===== config.mk =====
export PLATFORM = ihp-sg13g2
export DESIGN_NAME = im_writer
export DESIGN_NICKNAME = d
export VERILOG_FILES = /design/src/rtl/mips_pkg.sv /design/src/rtl/instr_pack.sv /design/src/rtl/im_writer.sv
export SDC_FILE = /design/constraint.sdc
export NUM_CORES = 1
export LEC_CHECK = 0
export ABC_AREA = 1
export BUFFER_PORTS_ARGS = -buffer_cell sg13g2_buf_2
export CAP_MARGIN = 25
export CORE_MARGIN = 35
export CORE_UTILIZATION = 35
export CTS_CLUSTER_DIAMETER = 150
export DETAILED_ROUTE_END_ITERATION = 16
export SLEW_MARGIN = 0
export SYNTH_ARGS = -nofsm -noshare
export SYNTH_HDL_FRONTEND = slang
export SYNTH_HIERARCHICAL = 1
export SYNTH_SLANG_ARGS = --single-unit

===== constraint.sdc =====
create_clock -name clk -period 2.45 [get_ports clk]
set_clock_uncertainty 0.15 [all_clocks]
set_input_delay 0.245 -clock clk [delete_from_list [all_inputs] [get_ports clk]]
set_output_delay 0.245 -clock clk [all_outputs]
set_load 0.03 [all_outputs]

===== src/rtl/mips_pkg.sv =====
// Shared MIPS instruction-format definitions: format encodings, field positions,
// opcode constants and the writer FSM state type.
package mips_pkg;

  typedef enum logic [1:0] {
    FMT_R = 2'd0,
    FMT_I = 2'd1,
    FMT_J = 2'd2,
    FMT_X = 2'd3
  } fmt_e;

  typedef enum logic [2:0] {
    ST_IDLE   = 3'd0,
    ST_ACCEPT = 3'd1,
    ST_WRITE  = 3'd2,
    ST_CHECK  = 3'd3,
    ST_DONE   = 3'd4,
    ST_ERROR  = 3'd5
  } wr_state_e;

  localparam int OP_MSB    = 31;
  localparam int OP_LSB    = 26;
  localparam int RS_MSB    = 25;
  localparam int RS_LSB    = 21;
  localparam int RT_MSB    = 20;
  localparam int RT_LSB    = 16;
  localparam int RD_MSB    = 15;
  localparam int RD_LSB    = 11;
  localparam int SHAMT_MSB = 10;
  localparam int SHAMT_LSB = 6;
  localparam int FUNC_MSB  = 5;
  localparam int FUNC_LSB  = 0;
  localparam int IMME_MSB  = 15;
  localparam int ADDR_MSB  = 25;

  localparam logic [5:0] OP_SPECIAL = 6'h00;
  localparam logic [5:0] OP_J       = 6'h02;
  localparam logic [5:0] OP_ORI     = 6'h0d;
  localparam logic [5:0] FN_ADDU    = 6'h21;

  // The only format code with no word layout is FMT_X.
  function automatic logic fmt_legal(input logic [1:0] fmt);
    return (fmt != FMT_X);
  endfunction

endpackage


===== src/rtl/instr_pack.sv =====
// Combinational packer: instruction fields plus format code -> 32-bit MIPS word.
// Fields not belonging to the selected format are ignored; an illegal format yields zero.
module instr_pack
  import mips_pkg::*;
(
  input  logic [1:0]  fmt,
  input  logic [5:0]  op,
  input  logic [4:0]  rs,
  input  logic [4:0]  rt,
  input  logic [4:0]  rd,
  input  logic [4:0]  shamt,
  input  logic [5:0]  func,
  input  logic [15:0] imme,
  input  logic [25:0] addr,
  output logic [31:0] word
);

  // Place each field of the selected format at its architectural bit position.
  always_comb begin
    word = 32'h0000_0000;
    case (fmt)
      FMT_R: begin
        word[OP_MSB:OP_LSB]       = op;
        word[RS_MSB:RS_LSB]       = rs;
        word[RT_MSB:RT_LSB]       = rt;
        word[RD_MSB:RD_LSB]       = rd;
        word[SHAMT_MSB:SHAMT_LSB] = shamt;
        word[FUNC_MSB:FUNC_LSB]   = func;
      end
      FMT_I: begin
        word[OP_MSB:OP_LSB] = op;
        word[RS_MSB:RS_LSB] = rs;
        word[RT_MSB:RT_LSB] = rt;
        word[IMME_MSB:0]    = imme;
      end
      FMT_J: begin
        word[OP_MSB:OP_LSB] = op;
        word[ADDR_MSB:0]    = addr;
      end
      default: word = 32'h0000_0000;
    endcase
  end

endmodule


===== src/rtl/im_writer.sv =====
// Instruction-memory write side: accepts field-level instructions, writes packed words
// to consecutive word indices and reads each back to verify it before accepting the next.
module im_writer
  import mips_pkg::*;
#(
  parameter int ADDR_W = 11,
  parameter int BASE   = 0
) (
  input  logic              clk,
  input  logic              reset,
  input  logic              start,
  input  logic              in_valid,
  output logic              in_ready,
  input  logic [1:0]        in_fmt,
  input  logic [5:0]        in_op,
  input  logic [4:0]        in_rs,
  input  logic [4:0]        in_rt,
  input  logic [4:0]        in_rd,
  input  logic [4:0]        in_shamt,
  input  logic [5:0]        in_func,
  input  logic [15:0]       in_imme,
  input  logic [25:0]       in_addr,
  input  logic              in_last,
  output logic              im_we,
  output logic [ADDR_W-1:0] im_waddr,
  output logic [31:0]       im_wdata,
  output logic [ADDR_W-1:0] im_raddr,
  input  logic [31:0]       im_rdata,
  output logic [ADDR_W:0]   count,
  output logic              done,
  output logic              err_fmt,
  output logic              err_ovf,
  output logic              err_cmp
);

  localparam logic [ADDR_W-1:0] BASE_IDX = ADDR_W'(BASE);
  localparam logic [ADDR_W-1:0] LAST_IDX = {ADDR_W{1'b1}};

  wr_state_e         state_r, next_state_s;
  logic [ADDR_W-1:0] ptr_r, raddr_r;
  logic [ADDR_W:0]   count_r;
  logic [31:0]       wdata_r, packed_s;
  logic              we_r, ready_r, done_r, last_r, full_r;
  logic              err_fmt_r, err_ovf_r, err_cmp_r;
  logic              hs_s, we_s, ready_s, done_s;

  instr_pack u_pack (
    .fmt   (in_fmt),
    .op    (in_op),
    .rs    (in_rs),
    .rt    (in_rt),
    .rd    (in_rd),
    .shamt (in_shamt),
    .func  (in_func),
    .imme  (in_imme),
    .addr  (in_addr),
    .word  (packed_s)
  );

  assign hs_s = in_valid & ready_r & (state_r == ST_ACCEPT);

  // State register.
  always_ff @(posedge clk or negedge reset) begin
    if (!reset) begin
      state_r <= ST_IDLE;
    end else begin
      state_r <= next_state_s;
    end
  end

  // Next-state logic; start overrides everything, including a pending handshake.
  always_comb begin
    next_state_s = state_r;
    if (start) begin
      next_state_s = ST_ACCEPT;
    end else begin
      case (state_r)
        ST_IDLE:   next_state_s = ST_IDLE;
        ST_ACCEPT: begin
          if (hs_s) begin
            // full_r means the last slot already holds a word: no room for this one
            if (!fmt_legal(in_fmt) || full_r) begin
              next_state_s = ST_ERROR;
            end else begin
              next_state_s = ST_WRITE;
            end
          end else begin
            next_state_s = ST_ACCEPT;
          end
        end
        ST_WRITE:  next_state_s = ST_CHECK;
        ST_CHECK:  next_state_s = last_r ? ST_DONE : ST_ACCEPT;
        ST_DONE:   next_state_s = ST_DONE;
        ST_ERROR:  next_state_s = ST_ERROR;
        default:   next_state_s = ST_IDLE;
      endcase
    end
  end

  // Next values of the registered handshake/strobe outputs.
  always_comb begin
    ready_s = 1'b0;
    we_s    = 1'b0;
    done_s  = 1'b0;
    if (next_state_s == ST_ACCEPT) begin
      ready_s = 1'b1;
    end else begin
      ready_s = 1'b0;
    end
    if (hs_s && (next_state_s == ST_WRITE)) begin
      we_s = 1'b1;
    end else begin
      we_s = 1'b0;
    end
    if (next_state_s == ST_DONE) begin
      done_s = 1'b1;
    end else begin
      done_s = 1'b0;
    end
  end

  // Output, pointer, counter and sticky flag registers.
  always_ff @(posedge clk or negedge reset) begin
    if (!reset) begin
      ready_r   <= 1'b0;
      we_r      <= 1'b0;
      ptr_r     <= BASE_IDX;
      raddr_r   <= BASE_IDX;
      wdata_r   <= 32'h0000_0000;
      count_r   <= '0;
      done_r    <= 1'b0;
      last_r    <= 1'b0;
      full_r    <= 1'b0;
      err_fmt_r <= 1'b0;
      err_ovf_r <= 1'b0;
      err_cmp_r <= 1'b0;
    end else begin
      ready_r <= ready_s;
      we_r    <= we_s;
      if (start) begin
        ptr_r     <= BASE_IDX;
        raddr_r   <= BASE_IDX;
        count_r   <= '0;
        done_r    <= 1'b0;
        last_r    <= 1'b0;
        full_r    <= 1'b0;
        err_fmt_r <= 1'b0;
        err_ovf_r <= 1'b0;
        err_cmp_r <= 1'b0;
      end else begin
        done_r <= done_r | done_s;
        if (we_s) begin
          wdata_r <= packed_s;
          last_r  <= in_last;
        end
        if (hs_s && !fmt_legal(in_fmt)) begin
          err_fmt_r <= 1'b1;
        end
        if (hs_s && fmt_legal(in_fmt) && full_r) begin
          err_ovf_r <= 1'b1;
        end
        if (state_r == ST_WRITE) begin
          raddr_r <= ptr_r;
        end
        if (state_r == ST_CHECK) begin
          if (im_rdata != wdata_r) begin
            err_cmp_r <= 1'b1;
          end
          count_r <= count_r + (ADDR_W+1)'(1);
          // the pointer parks on the last index instead of wrapping
          if (ptr_r == LAST_IDX) begin
            full_r <= 1'b1;
          end else begin
            ptr_r <= ptr_r + ADDR_W'(1);
          end
        end
      end
    end
  end

  assign in_ready = ready_r;
  assign im_we    = we_r;
  assign im_waddr = ptr_r;
  assign im_wdata = wdata_r;
  assign im_raddr = raddr_r;
  assign count    = count_r;
  assign done     = done_r;
  assign err_fmt  = err_fmt_r;
  assign err_ovf  = err_ovf_r;
  assign err_cmp  = err_cmp_r;

endmodule


# --- Word-level counts from Yosys, hierarchy flattened ---
# Cells that the tools add are included.
# Widths: inputs -> output; s select.
classes:
  eq_ne: 14
  bitwise: 4
  addsub: 2
  n_mux: 29
  n_reduce_logical: 18
ops:
  columns: ["operator", "n"]
  rows:
  - ["$pmux 32 s3", 1]
  - ["$mux 11", 5]
  - ["$ne 32x32->1", 1]
  - ["$mux 12", 2]
  - ["$mux 1", 16]
  - ["$pmux 3 s5", 1]
  - ["$reduce_bool 2->1", 7]
  - ["$add 12x1->12 const B", 1]
  - ["$mux 3", 4]
  - ["$add 11x1->11 const B", 1]
  - ["$eq 11x11->1 const B", 1]
  - ["$eq 3x2->1 const B", 3]
  - ["$eq 3x3->1 const B", 3]
  - ["$reduce_and 2->1", 4]
  - ["$eq 3x1->1 const B", 2]
  - ["$logic_and 1x1->1", 4]
  - ["$ne 2x2->1 const B", 2]
  - ["$and 1x1->1", 2]
  - ["$eq 2x1->1 const B", 1]
  - ["$eq 2x2->1 const B", 1]
  - ["$logic_not 2->1", 1]
  - ["$logic_not 1->1", 1]
  - ["$logic_or 1x1->1", 1]
  - ["$not 1->1", 1]
  - ["$or 1x1->1", 1]
totals:
  inputBits: 113
  regBits: 77
  word_cells: 80
  out_inout_bits: 72

# --- Longest topological paths before layout ---
# Gate-level depths: netlist of the first run.
depth:
  depth_word: 12
  mapped_depth: 11
  ltp_nobuf: 11

# --- Cells and area by module ---
# Netlist of the first run, hierarchy kept.
modules_own_cells:
  columns: ["module", "instances", "area_per_inst_um2", "seq_area_each_um2", "cells_per_inst"]
  rows:
  - ["im_writer", 1, 6770.9, 3772.1, 422]
  - ["instr_pack", 1, 1036.0, 0.0, 112]

# --- Least setup slack after synthesis of the first run ---
# OpenSTA, ideal clock, no wires.
synth_timing:
  kind: "reg-to-reg"
  startpoint: "reg ptr_r[0] (netlist: im_waddr[0])"
  endpoint: "reg ptr_r[9] (netlist: im_waddr[9])"
  setup_time_ps: 118
  n_path_buf: 0
  t_required_ps: 2182
  period_less_slack_ps: 1606
  path_slack_ps: 844
  t_arrival_ps: 1338
  path_stages_with_launch: 9
  cell_sequence: "dfrbpq_1 > nand2_2 > nor3_2 > nand4_1 > nor3_2 > nand4_1 > nand2_2 > nand2_1 > nand2_1"
synth_between:
  elab_chain_len: 4
  word_cells_on_any_way: 7
  classes_between: "1 x add/sub; 2 x eq/ne; 3 x mux; 1 x reduce/logical"
synth_rtl:
  columns: ["item", "line_no", "source"]
  rows:
  - ["start, declared", "im_writer.sv:40", "logic [ADDR_W-1:0] ptr_r, raddr_r;"]
  - ["start signal, assigned", "im_writer.sv:174", "ptr_r <= ptr_r + ADDR_W'(1);"]
  - ["$add 11x1->11", "im_writer.sv:174", null]
  - ["$mux 11", "im_writer.sv:171", "if (ptr_r == LAST_IDX) begin"]
  - ["$mux 11", "im_writer.sv:165", "if (state_r == ST_CHECK) begin"]
  - ["$mux 11", "im_writer.sv:140", "if (start) begin"]
# Parallel ways exist; a longest one is shown, timed or not. The select of a mux whose other input is x is not followed.
# A chain may end at the register's enable or synchronous reset.

# --- Worst setup path after layout of the first run ---
layout_timing:
  startpoint: "reg ptr_r[0] (netlist: im_waddr[0])"
  endpoint: "reg ptr_r[3] (netlist: im_waddr[3])"
# The elaborated chain is that of the path after synthesis.

==> qor_table.md, run 1 <==
| Metric | Value | Unit |
| --- | --- | --- |
| Portion of synthesized cell area occupied by the leading cell type | 0.483 | - |
| Slew at the pin closest to its max-slew limit | 0.290 | ns |
| Data arrival time of the critical path | 1.92 | ns |
| Number of nets produced by synthesis | 647 | - |
| Final count of hold timing violations | 0 | - |
| Number of maximum-capacitance violations | 0 | - |
| Final Wtd Congestion | 0.621 | - |
| Worst IR Drop VDD | 18.5 | mV |
| Part of the total power dissipated in combinational logic | 0.233 | - |
| Most common cell in the synthesized netlist | dfrbpq_1 | - |
| Clk pin slew, worst setup/hold paths | 0.03 | ns |
| Sequential share of power | 0.473 | - |
| Post-route antenna net violation count | 0 | - |
| Number of clock buffers inserted by TritonCTS | 17 | - |
| Part of the power in the clock network | 0.293 | - |
| Setup violation total in the final timing report | 0 | - |
| Routed wire length | 24.4 | mm |
| Chip Width | 219 | um |
| Nets@finish | 874 | - |
| Register bit total from synthesis | 77 | - |
| Final HPWL from detailed placement | 21.0 | mm |
| Switch share | 0.265 | - |
| Static leakage | 753 | nW |
| Final min period | 1.90 | ns |
| Data required, critical path | 2.47 | ns |
| Global-route wire length before repair | 34.5 | mm |
| RSZ-0062 raised after global routing | no | - |
| Number of vias in the routed layout | 4,315 | - |
| Resize count post-CTS | 0 | - |
| DRC | 0 | - |
| IO Port Bufs | 184 | - |
| Cell-internal power | 3.50 | mW |
| Area enclosed by the die boundary | 48,100 | um^2 |
| Area of the placeable core | 21,400 | um^2 |
| Tapcells inserted | 0 | - |
| Setup slack of the most critical reg-to-reg path | 0.55 | ns |
| Routing usage on Metal3 | 0.113 | - |
| Kind of end point of the critical path | flip-flop | - |
| H-tree lvl count | 4 | - |
| Most Crowded Layer GR | Metal2 | - |
| Mapped Cells | 534 | - |
| Worst Setup Slack post-DPL | 0.592 | ns |
| Remaining max-slew budget at the tightest pin | 0.885 | - |
| GR Metal4 Demand/Resource | 0.00116 | - |
| Period utilisation layout | 0.775 | - |
| Std-Cell Rows | 38 | - |
| Total inserted antenna cells | 0 | - |
| Count of different cell masters after synthesis | 24 | - |
| Top cell types by occurrence after synthesis | 77 x dfrbpq_1, 76 x inv_1, 75 x nand2_1, 53 x nand3_1, 51 x nor2_1 | - |
| Violations in the final reports | fanout limit | - |
| Average detailed-routed wire length per instance | 32.0 | um |
| # IOs | 185 | - |
| Number of vias per cell after detailed routing | 5.66 | - |
| Run status | finished with violations | - |
| Top cell type by total area after synthesis | dfrbpq_1 | - |
| Final count of pins violating max slew | 0 | - |
| Overall Global Routing Usage | 0.0661 | - |
| Fmax | 527 | MHz |
| Slack of the critical path | 0.551 | ns |
| Number of violations reported at the end of detailed-routing iteration 0 | 244 | - |
| Worst-case clock buffer depth | 2 | - |
| Effective utilization at floorplan | 0.364 | - |
| Sum of overflow across all layers after global routing | 0 | - |
| Worst Path Max Fanout | 8 | - |
| Share of cells above drive strength 1 | 0.307 | - |
| Average instance area after synthesis | 14.6 | um^2 |
| Global routing Metal2 resource utilization | 0.155 | - |
| Sequential-to-total area share from yosys stat | 0.483 | - |
| Count of warnings emitted by yosys | 4 | - |
| Insertion delay to the later sink of the worst-skew pair | 0.30 | ns |
| Clock tree root driver cell | buf_8 | - |
| Iteration count of the initial detailed-routing pass | 4 | - |
| Clock tree from TritonCTS | built | - |
| Path type of the worst min-delay path | input pin to flip-flop | - |
| Number of antenna violations at the first check in global routing | 0 | - |
| Height of the die | 219 | um |
| Kind of critical path | flip-flop to flip-flop | - |
| Total Neg Setup Slack | 0 | ns |
| P_sw | 1.26 | mW |
| Most common flop cell mapped by yosys | dfrbpq_1 | - |
| Largest cells by area after synthesis | dfrbpq_1 48%, nand2_1 7.0%, nand3_1 6.2% | - |
| Number of global-route vias before repair | 4,422 | - |
| Max-fanout violation count | 1 | - |
| P&R area growth vs syn | 32.7 | % |
| Number of clock sinks | 77 | - |
| Final design instance area without fill | 10,400 | um^2 |
| Area after DPL | 9570 | um^2 |
| Post-Syn Area | 7810 | um^2 |
| Startpoint type of the worst setup path | flip-flop | - |
| Largest net degree at the start of global routing | 17 | - |
| Power density normalized to cell area | 460 | nW/um^2 |
layout make-up:
class / instances / area (um^2)
Clock buffer: 17 / 749
Sequential cell: 77 / 3770
Inverter: 77 / 425
Multi-Input combinational cell: 360 / 3370
Fill cell: 1298 / 11100
Timing Repair Buffer: 228 / 2020
Clock inverter: 3 / 16.3
cell usage in the layout (no fill, tap or decap), types with 9 or more instances in the layout:
cell type / count
buf_2: 187
inv_1: 79
dfrbpq_1: 77
nand2_1: 75
nand3_1: 53
nor2_1: 51
buf_1: 39
a21oi_1: 32
o21ai_1: 29
nand2_2: 22
mux2_1: 16
buf_16: 16
nand4_1: 15
nor3_1: 15
a22oi_1: 12
nor2b_1: 10
nand2b_1: 9
registers in the layout (all words and copies together), names as in the netlist:
name / count
im_raddr: 11
done: 1
full_r: 1
count: 12
state_r: 3
im_wdata: 32
im_we: 1
in_ready: 1
err_cmp: 1
last_r: 1
err_ovf: 1
im_waddr: 11
err_fmt: 1
layer usage:
layer	up-vias	wire length (um)
Metal5	-	0
Metal2	1950	12100
Metal3	104	11600
Metal1	2261	-
Metal4	0	729
what timing repair did:
| action | 4_1_cts | 5_1_grt |
|---|---|---|
| hold buffers | 1 | 0 |
| endpoints found under the hold margin | 1 | 0 |
| setup buffers | 0 | 0 |
per-stage QoR:
step            util  hold WS [ns]  instances  total power [mW]
6_report       0.483        0.0170        762              4.76
2_1_floorplan      -         0.126        534              2.88
3_3_place_gp   0.447         0.125        741              3.39
4_1_cts        0.483       0.00974        762              4.81
5_1_grt        0.483        0.0121        762              4.96
3_5_place_dp   0.447         0.134        741              3.40
worst max-delay path, cell delays in order (launching register included):
cell and delay, ns:
dfrbpq_1 0.25, nand2_2 0.11, nor3_2 0.17, nand4_1 0.23
nor3_2 0.19, nand4_1 0.30, nand2_2 0.09, buf_1 0.17
nand2_1 0.07, nand2_1 0.04
logic make-up (layout without fill, tap and decap cells):
family / count (synthesis) / in the layout / synth area share
AOI/OAI and AO/OA: 73 / 73 / 0.0876
DFF: 77 / 77 / 0.483
muxes: 16 / 16 / 0.0372
and+or+nand+nor: 259 / 259 / 0.285
xor gates and xnor gates: 12 / 12 / 0.0223
buffers and inverters: 97 / 325 / 0.0846
power by group through the flow:
stage / combinational (mW) / clock (mW) / sequential, mW
after detailed placement: 1.13 / 0 / 2.27
after floorplan: 0.397 / 0 / 2.48
final: 1.11 / 1.40 / 2.25
after global routing: 1.21 / 1.47 / 2.28
after global placement: 1.12 / 0 / 2.26
after CTS: 1.13 / 1.42 / 2.26
final timing paths:
path	start	to	cells after the start
max in group asynchronous	reset	im_wdata[7]$_DFFE_PN0P_	4
worst max register to register	im_waddr[0]$_DFFE_PN0P_	im_waddr[3]$_DFFE_PN0P_	9
worst min-delay path	in_last	last_r$_DFFE_PN0P_	3
worst max-delay path	im_waddr[0]$_DFFE_PN0P_	im_waddr[3]$_DFFE_PN0P_	9
worst min register to register	done$_DFF_PN0_	done$_DFF_PN0_	2
min in group asynchronous	reset	im_waddr[4]$_DFFE_PN0P_	1
No activity file was read; power rests on OpenSTA's default activity.
==> inputs of run 2 (changes only) <==
==> constraint.sdc (replaced) <==
create_clock -name clk -period 1.8 [get_ports clk]
set_clock_uncertainty 0.15 [all_clocks]
set_input_delay 0.18 -clock clk [delete_from_list [all_inputs] [get_ports clk]]
set_output_delay 0.18 -clock clk [all_outputs]
set_load 0.03 [all_outputs]
==> run 2 against run 1 <==
  * The flow still finishes with violations (fanout limit)
  * Global-route usage fell by 0.099 points
  * Fmax rose by 13%
  * Register-to-register slack got worse by 0.43 ns
  * Sequential share of layout area fell by 0.84 points
  * Clock-buffer cell count did not move
  * Largest power group unchanged
  * Highest routed layer unchanged
==> qor_table.md, run 2 (synthesis gave the netlist of run 1 again) <==
| Metric | Value | Unit |
| --- | --- | --- |
| Insertion delay to the later sink of the worst-skew pair | 0.30 | ns |
| Most Crowded Layer GR | Metal2 | - |
| Remaining max-slew budget at the tightest pin | 0.893 | - |
| P&R area growth vs syn | 35.8 | % |
| Path type of the worst min-delay path | input pin to flip-flop | - |
| Area of the placeable core | 21,400 | um^2 |
| Final count of hold timing violations | 0 | - |
| Most common library cell in the layout ignoring fill and taps | buf_2 | - |
| Number of maximum-capacitance violations | 0 | - |
| Number of violations reported at the end of detailed-routing iteration 0 | 190 | - |
| Routed wire length | 24.5 | mm |
| Cell-internal power | 4.78 | mW |
| Final count of pins violating max slew | 0 | - |
| Routing usage on Metal3 | 0.110 | - |
| Kind of end point of the critical path | flip-flop | - |
| Tapcells inserted | 0 | - |
| Average detailed-routed wire length per instance | 31.2 | um |
| RSZ-0062 raised after global routing | no | - |
| Sum of overflow across all layers after global routing | 0 | - |
| Std-Cell Rows | 38 | - |
| Number of vias per cell after detailed routing | 5.63 | - |
| Final Wtd Congestion | 0.623 | - |
| Slack of the critical path | 0.120 | ns |
| Clk pin slew, worst setup/hold paths | 0.03 | ns |
| Share of cells above drive strength 1 | 0.299 | - |
| Iteration count of the initial detailed-routing pass | 4 | - |
| Clock tree root driver cell | buf_8 | - |
| Sequential share of power | 0.471 | - |
| Slew at the pin closest to its max-slew limit | 0.268 | ns |
| Static leakage | 741 | nW |
| Worst Path Max Fanout | 6 | - |
| Worst Setup Slack post-DPL | 0.122 | ns |
| Number of vias in the routed layout | 4,410 | - |
| Kind of critical path | flip-flop to flip-flop | - |
| Final min period | 1.68 | ns |
| Run status | finished with violations | - |
| Global-route wire length before repair | 34.4 | mm |
| Part of the power in the clock network | 0.294 | - |
| Most frequent cells in the layout | 187 x buf_2, 79 x inv_1, 77 x dfrbpq_1 | - |
| Number of global-route vias before repair | 4,443 | - |
| DRC | 0 | - |
| GR Metal4 Demand/Resource | 0 | - |
| Violations in the final reports | fanout limit | - |
| Setup violation total in the final timing report | 0 | - |
| Worst-case clock buffer depth | 2 | - |
| Switch share | 0.265 | - |
| Height of the die | 219 | um |
| Total inserted antenna cells | 0 | - |
| Data required, critical path | 1.82 | ns |
| Final HPWL from detailed placement | 20.8 | mm |
| Area enclosed by the die boundary | 48,100 | um^2 |
| Power consumption | 6.50 | mW |
| IO Port Bufs | 184 | - |
| Data arrival time of the critical path | 1.70 | ns |
| Period utilisation layout | 0.933 | - |
| P_sw | 1.72 | mW |
| Fmax | 595 | MHz |
| Number of clock buffers inserted by TritonCTS | 17 | - |
| Global routing Metal2 resource utilization | 0.154 | - |
| Power density normalized to cell area | 613 | nW/um^2 |
| Overall Global Routing Usage | 0.0651 | - |
| Flip-flop count of the largest register, all copies and words added | 32 | - |
| Final design instance area without fill | 10,600 | um^2 |
| Chip Width | 219 | um |
| Nets@finish | 895 | - |
| H-tree lvl count | 4 | - |
| Effective utilization at floorplan | 0.364 | - |
| Worst IR Drop VDD | 7.90 | mV |
| Max-fanout violation count | 1 | - |
| Part of the total power dissipated in combinational logic | 0.234 | - |
| Resize count post-CTS | 0 | - |
| Post-route antenna net violation count | 0 | - |
| Largest net degree at the start of global routing | 17 | - |
| Area after DPL | 9590 | um^2 |
| Number of antenna violations at the first check in global routing | 0 | - |
| Total Neg Setup Slack | 0 | ns |
| Clock tree from TritonCTS | built | - |
| Startpoint type of the worst setup path | flip-flop | - |
| # IOs | 185 | - |
| Number of clock sinks | 77 | - |
==> run 2: cell count changes in the layout (fill, tap and decap cells not counted), sizes merged <==
cell	change
dlygate4sd3	+11
buf	+10
==> run 2: critical path, cell delays in order, from the launching register on <==
cell      delay (ns)
dfrbpq_1        0.24
nand2_2         0.10
nor3_2          0.17
nand4_1         0.24
nor3_2          0.15
buf_2           0.11
nand3_1         0.23
nand4_1         0.11
nand2_1         0.07
==> run 2: path summary, 6_finish.rpt <==
| check | from | endpoint | slack [ns] | cells past startpoint |
|---|---|---|---|---|
| worst max register to register | im_waddr[0]$_DFFE_PN0P_ | im_waddr[2]$_DFFE_PN0P_ | 0.12 | 8 |
| max in group asynchronous | reset | im_wdata[15]$_DFFE_PN0P_ | 0.60 | 4 |
| min in group asynchronous | reset | im_we$_DFF_PN0_ | 0.37 | 2 |
| worst min register to register | count[11]$_DFFE_PN0P_ | count[11]$_DFFE_PN0P_ | 0.14 | 1 |
| worst max-delay path | im_waddr[0]$_DFFE_PN0P_ | im_waddr[2]$_DFFE_PN0P_ | 0.12 | 8 |
| worst min-delay path | in_op[0] | im_wdata[26]$_DFFE_PN0P_ | 0.008 | 3 |
==> run 2: power groups by stage <==
stage	logic (mW)	registers (mW)	clock network, mW
after floorplan	0.540	3.38	0
after global placement	1.52	3.07	0
after detailed placement	1.53	3.09	0
after CTS	1.55	3.07	1.94
after global routing	1.66	3.10	2.00
final	1.52	3.06	1.91
==> run 2: what timing repair did <==
item | CTS | global route
endpoints found under the hold margin | 9 | 1
setup buffers | 0 | 7
endpoints found under the setup margin | 0 | 5
hold buffers | 11 | 1
==> run 2: cell type report <==
type | count | area [um^2]
fillers | 1303 | 10800
flip-flops and latches | 77 | 3770
multi-input cells | 360 | 3370
repair buffers | 249 | 2260
clock buffers | 17 | 749
inverters | 77 | 425
clock inverters | 3 | 16.3
==> run 2: metrics by stage <==
stage / utilization / hold WS (ns) / instances
after global routing: 0.494 / 0.0116 / 783
final: 0.494 / 0.00839 / 783
after floorplan: - / 0.126 / 534
after detailed placement: 0.447 / 0.129 / 744
after global placement: 0.447 / 0.132 / 744
after CTS: 0.491 / 0.000717 / 775
==> run 2: layer usage <==
metal	part of all wire	wire [um]
Metal5	0	0
Metal3	0.47	11600
Metal4	0.019	463
Metal2	0.51	12400
==> inputs of run 3 (changes only) <==
==> constraint.sdc (replaced) <==
create_clock -name clk -period 1.8 [get_ports clk]
set_clock_uncertainty 0.15 [all_clocks]
set_input_delay 0.18 -clock clk [delete_from_list [all_inputs] [get_ports clk]]
set_output_delay 0.18 -clock clk [all_outputs]
set_load 0.1 [all_outputs]
==> run 3 against run 2 <==
  * Sequential power barely moved
  * Wire length rose by 0.89%
  * Die area did not move
  * Global-route usage rose by 0.17 points
  * Flip-flop and latch count did not move
  * Non-clock buffer count fell by 3
  * Combinational power rose by 62%
  * Total power rose by 16%
  * Clock power rose by 5%
  * Sequential share of layout area fell by 0.078 points
  * Utilization rose by 0.20 points
  * The flow still finishes with violations (fanout limit)
==> qor_table.md, run 3 (synthesis gave the netlist of run 1 again) <==
| Metric | Value | Unit |
| --- | --- | --- |
| Run status | finished with violations | - |
| Violations in the final reports | fanout limit | - |
| Final count of hold timing violations | 0 | - |
| Effective utilization at floorplan | 0.364 | - |
| Setup slack of the most critical reg-to-reg path | 0.13 | ns |
| Number of maximum-capacitance violations | 0 | - |
| Post-route antenna net violation count | 0 | - |
| Static leakage | 740 | nW |
| Cell Count Post-Placement | 751 | - |
| Number of violations reported at the end of detailed-routing iteration 0 | 266 | - |
| Area of the placeable core | 21,400 | um^2 |
| Part of the power in the clock network | 0.267 | - |
| Highest metal layer with signal wires | Metal4 | - |
| Final count of pins violating max slew | 0 | - |
| Nets@finish | 892 | - |
| Setup violation total in the final timing report | 0 | - |
| Area enclosed by the die boundary | 48,100 | um^2 |
| Wire length on Metal4 | 325 | um |
| Final HPWL from detailed placement | 21.2 | mm |
| Kind of end point of the critical path | flip-flop | - |
| Flip-flop count of the largest register, all copies and words added | 32 | - |
| Number of vias in the routed layout | 4,363 | - |
| Number of global-route vias before repair | 4,559 | - |
| Total Neg Setup Slack | 0 | ns |
| Fillcell total | 1,293 | - |
| # IOs | 185 | - |
| Period utilisation layout | 0.926 | - |
| P&R area growth vs syn | 36.3 | % |
| Routed length on Metal3 | 11.7 | mm |
| Worst Path Max Fanout | 8 | - |
| Routed wire length | 24.7 | mm |
| Most frequent cells in the layout | 190 x buf_2, 79 x inv_1, 75 x nand2_1 | - |
| Most common library cell in the layout ignoring fill and taps | buf_2 | - |
| DRC | 0 | - |
| Path type of the worst min-delay path | input pin to flip-flop | - |
| Insertion delay to the later sink of the worst-skew pair | 0.30 | ns |
| Largest net degree at the start of global routing | 17 | - |
| Number of vias per cell after detailed routing | 5.51 | - |
| Share of cells above drive strength 1 | 0.303 | - |
| Remaining max-slew budget at the tightest pin | 0.893 | - |
| Tapcells inserted | 0 | - |
| Chip Width | 219 | um |
| Height of the die | 219 | um |
| Sequential share of power | 0.406 | - |
| Clock tree root driver cell | buf_8 | - |
| Clk pin slew, worst setup/hold paths | 0.03 | ns |
| Average detailed-routed wire length per instance | 31.2 | um |
| Area after DPL | 9640 | um^2 |
| Slew at the pin closest to its max-slew limit | 0.268 | ns |
| Worst IR Drop VDD | 7.87 | mV |
| Post-route insts no fill | 792 | - |
| Std-Cell Rows | 38 | - |
| Switch share | 0.357 | - |
| Total inserted antenna cells | 0 | - |
| Clock tree from TritonCTS | built | - |
| Number of setup buffers added after CTS | 0 | - |
| Data required, critical path | 1.83 | ns |
| Global-route wire length before repair | 35.2 | mm |
| Kind of critical path | flip-flop to flip-flop | - |
| Final min period | 1.67 | ns |
| Number of clock sinks | 77 | - |
| Final Wtd Congestion | 0.624 | - |
| Power consumption | 7.54 | mW |
| Length of routed wiring on Metal2 | 12.6 | mm |
| RSZ-0062 raised after global routing | no | - |
| Worst-case clock buffer depth | 2 | - |
| Startpoint type of the worst setup path | flip-flop | - |
| Iteration count of the initial detailed-routing pass | 4 | - |
| Cell-internal power | 4.85 | mW |
| Number of clock buffers inserted by TritonCTS | 17 | - |
| Fmax | 600 | MHz |
| Part of the total power dissipated in combinational logic | 0.327 | - |
| IO Port Bufs | 184 | - |
| Data arrival time of the critical path | 1.69 | ns |
| Max-fanout violation count | 1 | - |
| Overall Global Routing Usage | 0.0668 | - |
| Final design instance area without fill | 10,600 | um^2 |
| Final cell utilization of the core | 0.496 | - |
| Number of antenna violations at the first check in global routing | 0 | - |
| P_sw | 2.69 | mW |
| Power density normalized to cell area | 709 | nW/um^2 |
| H-tree lvl count | 4 | - |
| Sum of overflow across all layers after global routing | 0 | - |
==> run 3: cell count changes in the layout (fill, tap and decap cells not counted), sizes merged <==
cell and delta:
buf +12, dlygate4sd3 -3
==> run 3: repair_timing <==
item / in CTS / in global routing
resized for setup: 0 / 1
hold endpoints to repair: 9 / 0
hold buffers: 9 / 0
endpoints found under the setup margin: 0 / 1
==> run 3: path summary, 6_finish.rpt <==
check	startpoint	to	cells after the start
worst max-delay path	im_waddr[0]$_DFFE_PN0P_	im_waddr[7]$_DFFE_PN0P_	9
worst min-delay path	in_addr[11]	im_wdata[11]$_DFFE_PN0P_	5
worst max register to register	im_waddr[0]$_DFFE_PN0P_	im_waddr[7]$_DFFE_PN0P_	9
worst min register to register	err_fmt$_DFFE_PN0P_	err_fmt$_DFFE_PN0P_	2
max in group asynchronous	reset	count[9]$_DFFE_PN0P_	5
min in group asynchronous	reset	state_r[2]$_DFF_PN0_	2
==> run 3: area by class of cell <==
type / count / area, um^2 / share of cell area
flip-flops and latches: 77 / 3780 / 0.355
inverters: 77 / 425 / 0.0399
clock inverters: 3 / 16.3 / 0.00153
repair buffers: 246 / 2210 / 0.208
clock buffers: 29 / 836 / 0.0786
multi-input cells: 360 / 3370 / 0.317
==> run 3: through the flow <==
step | hold WS [ns] | worst slack, ns
after floorplan | 0.126 | 0.102
after global placement | 0.131 | 0.182
after detailed placement | 0.138 | 0.166
after CTS | 0.00174 | 0.0727
after global routing | 0.00332 | 0.0228
final | 0.0148 | 0.133
==> run 3: power groups by stage <==
stage	Combinational (mW)	Clock, mW	Sequential, mW
after floorplan	0.550	0	4.33
after global placement	2.47	0	3.07
after detailed placement	2.48	0	3.09
after CTS	2.50	2.04	3.07
after global routing	2.60	2.12	3.11
final	2.47	2.01	3.06
==> run 3: routing by layer <==
layer / GRT usage / up-vias
Metal1: - / 2313
Metal4: 0 / 0
Metal5: 0 / -
Metal2: 0.158 / 1965
Metal3: 0.113 / 85
==> run 3: critical path, stage by stage, from the launching register on <==
cell	delay, ns
dfrbpq_2	0.22
nand2_2	0.09
nor3_2	0.16
nand4_1	0.23
nor3_2	0.17
nand4_1	0.17
nand2_2	0.07
buf_1	0.17
nand2_1	0.08
nand2_1	0.05
